File: src/rtl/base2_exp_arbiter.sv
// base2_exp_arbiter: round-robin share of one fixed-latency base-2 exp unit
// between N_REQ requesters, with a tag FIFO routing results back to their
// owners in issue order.
//
// Ports:
//   clk, reset        rising-edge clock, synchronous active-high reset
//   req_valid/req_a   per-requester operand valid and 32-bit operands
//   req_ready         one-hot grant (transfer = req_valid & req_ready)
//   exp_in_valid/a    issue strobe and operand to the exp unit
//   exp_out_valid/c   result strobe and data from the exp unit
//   resp_valid/c      one-hot result strobe and shared result data
//   busy              outstanding work or post-reset drain in progress
//   err               sticky: result strobe arrived with no tag outstanding
module base2_exp_arbiter #(
    parameter int    N_REQ     = 4,
    parameter int    LATENCY   = 8,
    parameter string PRECISION = "HALF"
) (
    input  logic                clk,
    input  logic                reset,
    input  logic [N_REQ-1:0]    req_valid,
    input  logic [N_REQ*32-1:0] req_a,
    output logic [N_REQ-1:0]    req_ready,
    output logic                exp_in_valid,
    output logic [31:0]         exp_a,
    input  logic                exp_out_valid,
    input  logic [31:0]         exp_c,
    output logic [N_REQ-1:0]    resp_valid,
    output logic [31:0]         resp_c,
    output logic                busy,
    output logic                err
);

    localparam int TW    = $clog2(N_REQ);
    localparam int DEPTH = LATENCY + 2;
    localparam int PW    = $clog2(DEPTH);
    localparam int OW    = $clog2(DEPTH + 1);
    localparam int CW    = $clog2(LATENCY + 1);

    generate
        if (N_REQ < 2 || N_REQ > 8) begin : g_bad_nreq
            $error("base2_exp_arbiter: N_REQ must be 2..8");
        end
        if (LATENCY < 1) begin : g_bad_lat
            $error("base2_exp_arbiter: LATENCY must be at least 1");
        end
        if (PRECISION != "HALF" && PRECISION != "SINGLE") begin : g_bad_prec
            $error("base2_exp_arbiter: PRECISION must be HALF or SINGLE");
        end
    endgenerate

    typedef enum logic {
        ST_DRAIN,
        ST_RUN
    } state_e;

    state_e            state_q, state_d;
    logic [CW-1:0]     cnt_q, cnt_d;
    logic [TW-1:0]     last_grant_q, last_grant_d;
    logic [PW-1:0]     wr_ptr_q, wr_ptr_d;
    logic [PW-1:0]     rd_ptr_q, rd_ptr_d;
    logic [OW-1:0]     count_q, count_d;
    logic [TW-1:0]     fifo_q [DEPTH];
    logic [TW-1:0]     fifo_d [DEPTH];
    logic              exp_in_valid_q, exp_in_valid_d;
    logic [31:0]       exp_a_q, exp_a_d;
    logic [N_REQ-1:0]  resp_valid_q, resp_valid_d;
    logic [31:0]       resp_c_q, resp_c_d;
    logic              err_q, err_d;

    logic              run;
    logic              full;
    logic              empty;
    logic              grant_found;
    logic [TW-1:0]     grant_idx;
    logic [TW:0]       cand;
    logic              xfer;
    logic              pop;

    function automatic logic [PW-1:0] ptr_inc(input logic [PW-1:0] p);
        return (p == PW'(DEPTH - 1)) ? '0 : p + PW'(1);
    endfunction

    // ---- FSM: state register ----
    always_ff @(posedge clk) begin
        if (reset) begin
            state_q <= ST_DRAIN;
            cnt_q   <= CW'(LATENCY);
        end else begin
            state_q <= state_d;
            cnt_q   <= cnt_d;
        end
    end

    // ---- FSM: next state ----
    // DRAIN lasts LATENCY+1 cycles so any result issued before a reset
    // lands inside the window and is discarded.
    always_comb begin
        state_d = state_q;
        cnt_d   = cnt_q;
        unique case (state_q)
            ST_DRAIN: begin
                if (cnt_q == '0) begin
                    state_d = ST_RUN;
                end else begin
                    cnt_d = cnt_q - CW'(1);
                end
            end
            ST_RUN: begin
                state_d = ST_RUN;
            end
        endcase
    end

    // ---- round-robin search, starting after the last grant ----
    always_comb begin
        grant_found = 1'b0;
        grant_idx   = '0;
        cand        = '0;
        for (int k = 1; k <= N_REQ; k++) begin
            cand = {1'b0, last_grant_q} + (TW + 1)'(k);
            if (cand >= (TW + 1)'(N_REQ)) begin
                cand = cand - (TW + 1)'(N_REQ);
            end
            if (!grant_found && req_valid[cand[TW-1:0]]) begin
                grant_found = 1'b1;
                grant_idx   = cand[TW-1:0];
            end
        end
    end

    // ---- FSM: outputs ----
    always_comb begin
        run   = (state_q == ST_RUN);
        full  = (count_q == OW'(DEPTH));
        empty = (count_q == '0);
        req_ready = '0;
        if (run && !full && grant_found) begin
            req_ready = N_REQ'(1) << grant_idx;
        end
        busy = !run || !empty || (|resp_valid_q);
    end

    // ---- issue, tag FIFO and response datapath ----
    always_comb begin
        xfer = |(req_valid & req_ready);
        pop  = run && exp_out_valid && !empty;

        last_grant_d   = xfer ? grant_idx : last_grant_q;
        exp_in_valid_d = xfer;
        exp_a_d        = xfer ? req_a[32*grant_idx +: 32] : exp_a_q;

        fifo_d = fifo_q;
        if (xfer) begin
            fifo_d[wr_ptr_q] = grant_idx;
        end
        wr_ptr_d = xfer ? ptr_inc(wr_ptr_q) : wr_ptr_q;
        rd_ptr_d = pop ? ptr_inc(rd_ptr_q) : rd_ptr_q;

        unique case ({xfer, pop})
            2'b10:   count_d = count_q + OW'(1);
            2'b01:   count_d = count_q - OW'(1);
            default: count_d = count_q;
        endcase

        resp_valid_d = '0;
        if (pop) begin
            resp_valid_d = N_REQ'(1) << fifo_q[rd_ptr_q];
        end
        resp_c_d = pop ? exp_c : resp_c_q;

        // A strobe with nothing outstanding means LATENCY is wrong or the
        // unit misbehaved; the result is dropped.
        err_d = err_q | (run && exp_out_valid && empty);
    end

    always_ff @(posedge clk) begin
        if (reset) begin
            last_grant_q   <= TW'(N_REQ - 1);
            wr_ptr_q       <= '0;
            rd_ptr_q       <= '0;
            count_q        <= '0;
            exp_in_valid_q <= 1'b0;
            exp_a_q        <= '0;
            resp_valid_q   <= '0;
            resp_c_q       <= '0;
            err_q          <= 1'b0;
        end else begin
            last_grant_q   <= last_grant_d;
            wr_ptr_q       <= wr_ptr_d;
            rd_ptr_q       <= rd_ptr_d;
            count_q        <= count_d;
            exp_in_valid_q <= exp_in_valid_d;
            exp_a_q        <= exp_a_d;
            resp_valid_q   <= resp_valid_d;
            resp_c_q       <= resp_c_d;
            err_q          <= err_d;
        end
    end

    // Tag storage needs no reset; occupancy is tracked by count_q.
    always_ff @(posedge clk) begin
        fifo_q <= fifo_d;
    end

    assign exp_in_valid = exp_in_valid_q;
    assign exp_a        = exp_a_q;
    assign resp_valid   = resp_valid_q;
    assign resp_c       = resp_c_q;
    assign err          = err_q;

endmodule

File: config.mk
export PLATFORM = ihp-sg13g2
export DESIGN_NAME = base2_exp_arbiter
export DESIGN_NICKNAME = d
export VERILOG_FILES = /design/src/rtl/base2_exp_arbiter.sv
export SDC_FILE = /design/constraint.sdc
export NUM_CORES = 1
export LEC_CHECK = 0
export BUFFER_PORTS_ARGS = -buffer_cell sg13g2_buf_2
export CORE_ASPECT_RATIO = 0.7
export CORE_MARGIN = 20
export CORE_UTILIZATION = 23
export CTS_CLUSTER_SIZE = 6
export DETAILED_ROUTE_END_ITERATION = 16
export PLACE_DENSITY = 0.43
export SLEW_MARGIN = 0
export SYNTH_ARGS = -nofsm -noshare
export SYNTH_HDL_FRONTEND = slang
export SYNTH_SLANG_ARGS = --single-unit
export TNS_END_PERCENT = 50
File: constraint.sdc
create_clock -name clk -period 3.6 [get_ports clk]
set_input_delay 0.72 -clock clk [delete_from_list [all_inputs] [get_ports clk]]
set_output_delay 0.72 -clock clk [all_outputs]
set_load 0.02 [all_outputs]
==> metrics.txt, run 1 <==
Ports=between 200 and 250; HPWL after DPL=22.5 mm; initial antenna violation count=0; worst hold slack=0.296 ns; die area=approximately 66000 µm²; tap cells=0; Clock Power Share=0.271; MaxCap Viol Count=0; total power=3.81 mW; post-cts resize count=0; Starting Density=0.234; Fillers=a little over 3000; router iterations before antenna repair=4; Die X=298 µm; core box area=approximately 46000 µm²; final std cells w/o fill=922; Synth area leader=dfrbpq_1; WL final=27.1 mm; crit path max fanout=8; cell mode on critical path=buf_2; Rows=47; global-route wire length before repair=between 40 and 50 mm; drc violations=0; Int Pwr=2.96 mW; worst path cell trace=buf_2 > nor2b_1 > o21ai_1 > nand3_1 > buf_2 > nor3_1 > buf_2; dpl cells=about 900; Final period util=0.702; CTS H-tree depth=4; share of cells above drive strength 1=0.287; Final Max Tran Viols=0; crit path capture type=output port; Hold Path Class=flip-flop to flip-flop; max-fanout violation count=1; vias in the first global route=5441; commonest cells after routing, fill and taps aside=buf_2, dfrbpq_1, tiehi; DR iter-0 viols=between 150 and 200; Pleak=about 2000 nW; Seq/Total Area, Yosys=0.498; Seq pwr share=0.504; dominant synthesized flop cell=dfrbpq_1; failing checks=fanout limit; most common cell after layout, fill and taps aside=buf_2; post-CTS setup buffer count=0; average wire per standard cell=29.4 µm; Worst IR Drop VDD=2340 µV; Req. time, crit path=2.88 ns; mapped cell area=approximately 11000 µm²; Yosys warning count=1; startpoint types=primary input; top area cells in the synthesized netlist=dfrbpq_1, mux4_1, nand2_1, mux2_1, a21o_1; fmax=396 MHz; clock-pin slew of the registers on the worst-case setup and hold paths=0.03 ns; Synth Register Bits=approximately 110; Global Route Usage Sum=0.0545; Worst-Skew Late Latency=around 0.31 ns; Slew headroom=0.784; Final Setup Violations=0; Tightest Pin Transition=0.540 ns; Post-Route Setup TNS=0 ns; Max stage delay on crit path=approximately 0.33 ns; Inserted Clock Buffers=17; # diodes=0; kind of critical path=primary input to output port; routability cong.=0.588; CP Data Arrival Time=1.81 ns; Routed Antenna Nets=0; hold_buf cts=0; port buffer count=about 240; Clock Skews=0.00669 ns; Syn Area/Cell=a little under 20 µm²; CTS max path bufs=2; Root Buffer=buf_8; via count=a little under 5000; total gr overflow=0; RSZ-0062 raised after global routing=no; Final Net Count=1088; Min Clock Period, post-route=~2.5 ns; final core utilization=0.310; P per Cell Area=268 nW/µm²; Synth top area share=0.498; CTS tree=done; status=complete, but fails checks; pin count of the biggest net entering global routing=17; clk sinks=109; DR vias/cell=roughly 5.3; P&R area growth vs syn=32.6%; Final Hold Violating Endpoints=0; Yosys cell types=35; switching share of power=0.221; Cells after Synth=547; Worst path slowest cell=nand3_1; combinational power share=0.224; die extent in y=221 µm; Net Switching=approximately 840 µW
==> cell usage after synthesis, types with 5 or more instances <==
cell type,n
inv_1,35
mux4_1,36
buf_4,6
nand2_1,81
buf_1,16
nor2b_1,11
nand3_1,9
and2_1,5
o21ai_1,11
a21o_1,34
a21oi_1,42
buf_2,13
mux2_1,26
nor2_1,24
nand2b_1,8
buf_8,9
nor3_1,42
dfrbpq_1,109
==> through the flow <==
step,cell area (µm²),setup WS [ns]
floorplan,11500,1.30
finish,14200,1.07
CTS,14200,1.02
global route,14200,0.922
detailed placement,13400,0.946
global placement,13400,0.994
==> layout make-up <==
type,count,area (µm²),area share
flip-flops and latches,109,5340,0.376
multi-input cells,356,4550,0.320
repair buffers,293,2570,0.181
tie cells,109,791,0.0557
clock buffers,17,749,0.0528
inverters,35,191,0.0134
clock inverters,3,16.3,0.00115
==> power groups by stage <==
stage                     Sequential (mW)  Clock, mW  Combinational, mW
after floorplan                      1.96          0              0.625
after global placement               1.94          0              0.871
after detailed placement             1.94          0              0.869
after CTS                            1.92       1.06              0.873
after global routing                 1.93       1.11              0.935
final                                1.92       1.03              0.853
==> path summary, 6_finish.rpt <==
kind / end / cells after the start / slack, ns / start
worst max-delay path: req_ready[0] / 7 / 1.07 / req_valid[3]
worst max register to register: exp_a[10] / 9 / 1.54 / count_q[1]
worst min register to register: resp_c[7] / 2 / 0.30 / resp_c[7]
worst min-delay path: resp_c[7] / 2 / 0.30 / resp_c[7]
==> critical path, delay by kind of cell <==
family | cells | cell delay, ns
simple gates | 3 | 0.55
buf+inv | 3 | 0.45
compound gates | 1 | 0.10
==> metal layers <==
| layer | wire [µm] | share of wire | GRT usage | up-vias |
|---|---|---|---|---|
| Metal4 | 181 | 0.0067 | 0 | 4 |
| Metal2 | 13900 | 0.51 | 0.125 | 2224 |
| Metal1 | - | - | - | 2658 |
| Metal5 | 14 | 0.00052 | 0 | - |
| Metal3 | 13000 | 0.48 | 0.0960 | 38 |
==> flip-flops by register name, indices dropped and copies added (netlist names) <==
name and count:
exp_a 32, resp_c 32, fifo_q 20, cnt_q 4
count_q 4, rd_ptr_q 4, resp_valid 4, wr_ptr_q 4
last_grant_q 2, err 1, exp_in_valid 1, run 1
==> kinds of logic after synthesis <==
kind of cell / Yosys count / synth area share
flip-flops: 109 / 0.498
other: 1 / 0.000678
AND/OR/NAND/NOR: 197 / 0.155
XOR/XNOR: 6 / 0.00813
multiplexers: 62 / 0.172
buffers and inverters: 81 / 0.0761
AO/OA/AOI/OAI: 91 / 0.0896
No activity file was read; power rests on OpenSTA's default activity.
==> inputs of run 2 (changes only) <==
--- a/config.mk
+++ b/config.mk
@@ -5,13 +5,14 @@
 export SDC_FILE = /design/constraint.sdc
 export NUM_CORES = 1
 export LEC_CHECK = 0
+export ABC_AREA = 1
 export BUFFER_PORTS_ARGS = -buffer_cell sg13g2_buf_2
 export CORE_ASPECT_RATIO = 0.7
 export CORE_MARGIN = 20
 export CORE_UTILIZATION = 23
 export CTS_CLUSTER_SIZE = 6
 export DETAILED_ROUTE_END_ITERATION = 16
-export PLACE_DENSITY = 0.43
+export PLACE_DENSITY = 0.42
 export SLEW_MARGIN = 0
 export SYNTH_ARGS = -nofsm -noshare
 export SYNTH_HDL_FRONTEND = slang
==> constraint.sdc (replaced) <==
create_clock -name clk -period 2.49 [get_ports clk]
set_input_delay 0.498 -clock clk [delete_from_list [all_inputs] [get_ports clk]]
set_output_delay 0.498 -clock clk [all_outputs]
set_load 0.02 [all_outputs]
==> run 2 against run 1 <==
Effect of this change: the flow still finishes with violations (fanout limit); critical endpoint is now req_ready[2]; largest cell class unchanged; cell area up 5.7%; via count rose by 23%; die area is 3.4% higher; worst hold slack worse by 0.0051 ns; utilization up 0.49 points; area after synthesis is 4.0% higher; register-to-register slack got worse by 1.1 ns; largest power group unchanged; power grew 93%; final cell count increased by 25%; first-iteration DRC count grew 52%; wire length increased by 17%.
==> metrics.txt, run 2 <==
startpoint types=flip-flop; Min Clock Period, post-route=2.23 ns; Clock Power Share=0.203 (-0.068); Routed Antenna Nets=0 (unchanged); largest family of logic cells by synthesized area=simple AND/OR/NAND/NOR gates; clk sinks=109 (unchanged); Worst IR Drop VDD=10100 µV (+330%); Final Setup Violations=0 (unchanged); DR iter-0 viols=231 (+52%); Inserted Clock Buffers=17 (unchanged); multiplexer share of the synthesized area=0.00326 (-0.169); final instance area=15000 µm² (+5.7%); post-synthesis compound-gate area fraction=0.166 (+0.0762); DP Area=14200 µm² (+6.0%); crit path capture type=output port; average wire per standard cell=27.5 µm (-6.6%); post-synthesis simple-gate area fraction=0.269 (+0.114); post-CTS setup buffer count=0 (unchanged); HPWL after DPL=26.9 mm (+20%); Final Net Count=1320 (+21%); Synth top area share=0.479 (-0.0192); commonest cells after routing, fill and taps aside=buf_2, nand3_1, dfrbpq_1, tiehi, o21ai_1; hold_buf cts=0 (unchanged); router iterations before antenna repair=4 (unchanged); Pleak=2090 nW (+2.5%); Rows=48 (+2.1%); Int Pwr=4.91 mW (+66%); max-fanout violation count=1 (unchanged); kind of critical path=flip-flop to output port; Final Max Tran Viols=0 (unchanged); # diodes=0 (unchanged); dominant synthesized flop cell=dfrbpq_1; P per Cell Area=489 nW/µm² (+83%); die area=67900 µm² (+3.4%); drc violations=0 (unchanged); crit path max fanout=7 (-1); Clock Skews=0.00318 ns (-0.00351 ns); MaxCap Viol Count=0 (unchanged); Seq/Total Area, Yosys=0.479 (-0.0192); Tightest Pin Transition=0.331 ns (-0.209 ns); Global Route Usage Sum=0.0619 (+0.00742); top area cells in the synthesized netlist=dfrbpq_1, nand3_1, o21ai_1, a21oi_1, nand2_1; die extent in y=224 µm (+1.6%); P&R area growth vs syn=34.7%; Slew headroom=0.868 (+0.0834); Cells after Synth=760 (+39%); Syn Area/Cell=14.7 µm² (-25%); WL final=31.7 mm (+17%); total gr overflow=0 (unchanged); failing checks=fanout limit; share of cells above drive strength 1=0.294 (+0.00634); global-route wire length before repair=47.7 mm (+19%); Yosys warning count=1 (unchanged); tap cells=0 (unchanged); Worst-Skew Late Latency=0.30 ns (about the same); combinational power share=0.385 (+0.161); count leader, synth=nand3_1; via count=6070 (+23%); RSZ-0062 raised after global routing=no; Seq pwr share=0.411 (-0.093); CTS H-tree depth=4 (unchanged); Req. time, crit path=1.99 ns (-0.89 ns); post-synthesis xor/xnor area fraction=0.00651 (-0.00162); post-cts resize count=0 (unchanged); Fillers=3316 (+7.9%); mapped cell area=11100 µm² (+4.0%); Ports=242 (unchanged); Final Hold Violating Endpoints=0 (unchanged); initial antenna violation count=0 (unchanged); clock-pin slew of the registers on the worst-case setup and hold paths=0.03 ns (about the same); Synth area leader=dfrbpq_1; Yosys cell types=29 (-17%); switching share of power=0.332 (+0.111); status=complete, but fails checks; Root Buffer=buf_8; Hold Path Class=flip-flop to flip-flop; Synth top cells by count=nand3_1, dfrbpq_1, o21ai_1; CTS max path bufs=2 (unchanged); Net Switching=2.44 mW (+190%); DR vias/cell=5.26 (-1.5%); pin count of the biggest net entering global routing=17 (unchanged); Die X=303 µm (+1.7%); CP Data Arrival Time=1.73 ns (-0.08 ns); Post-Route Setup TNS=0 ns (unchanged); Synth Register Bits=109 (unchanged); port buffer count=241 (unchanged); most common cell after layout, fill and taps aside=buf_2; fmax=448 MHz; core box area=47600 µm² (+4.0%); vias in the first global route=6600 (+21%); Final period util=0.897; routability cong.=0.565 (-3.8%); Starting Density=0.234 (about the same); CTS tree=done
## run 2: cell types whose count changed in the layout (fill, tap and decap cells not counted), sizes merged, moves of 33 or more
cell / delta
nand3: +105
o21ai: +82
a21oi: +50
mux4: -36
nor2: +36
a21o: -34
nor3: -33
## run 2: worst paths after layout
kind / from / depth (start not counted) / slack (ns) / endpoint
worst max-delay path: last_grant_q[0] / 8 / 0.26 / req_ready[2]
worst min register to register: err / 2 / 0.29 / err
worst min-delay path: err / 2 / 0.29 / err
worst max register to register: last_grant_q[0] / 13 / 0.44 / exp_a[0]
## run 2: layer usage
layer   vias to the layer above  track usage  wire length (µm)
Metal5                        -            0                 0
Metal4                        0            0               318
Metal3                       61        0.110             15300
Metal2                     2713        0.140             16100
Metal1                     3296            -                 -
## run 2: critical path: stages, from the launching register on
cell and delay (ns):
dfrbpq_1 0.28, xnor2_1 0.26, a21oi_2 0.08, a21oi_2 0.10, nand3b_1 0.11, nand2_1 0.14
inv_1 0.07, nor3_1 0.23, buf_2 0.17
## run 2: stage by stage
stage | power (mW) | setup WS (ns) | std cells | hold WS [ns] | utilization
5_1_grt | 7.89 | 0.0340 | 1154 | 0.306 | 0.315
3_5_place_dp | 5.94 | 0.235 | 1134 | 0.282 | 0.299
3_3_place_gp | 5.96 | 0.253 | 1134 | 0.280 | 0.299
6_report | 7.34 | 0.257 | 1154 | 0.291 | 0.315
4_1_cts | 7.47 | 0.180 | 1154 | 0.292 | 0.315
2_1_floorplan | 4.98 | 0.472 | 868 | 0.266 | -
## run 2: cell families (layout without fill, tap and decap cells)
group                     count (synthesis)  count (layout)
DFF                                     109             109
xor gates and xnor gates                  5               5
other                                     1             109
AOI/OAI and AO/OA                       189             189
muxes                                     2               2
buffers and inverters                   112             398
and+or+nand+nor                         342             342
## run 2: layout make-up
cell class                 instances  area (µm²)  share of cell area
sequential                       109        5340               0.356
multi-input combinational        538        4960               0.330
timing repair buffer             320        2840               0.189
tie                              109         791              0.0527
clock buffer                      17         749              0.0499
inverter                          58         321              0.0214
clock inverter                     3        16.3             0.00109
## run 2: power by group through the flow
stage | clock network, mW | logic [mW] | registers, mW
after floorplan | 0 | 1.86 | 3.13
after CTS | 1.55 | 2.90 | 3.03
after global routing | 1.62 | 3.22 | 3.06
after global placement | 0 | 2.90 | 3.05
after detailed placement | 0 | 2.89 | 3.05
final | 1.49 | 2.83 | 3.02
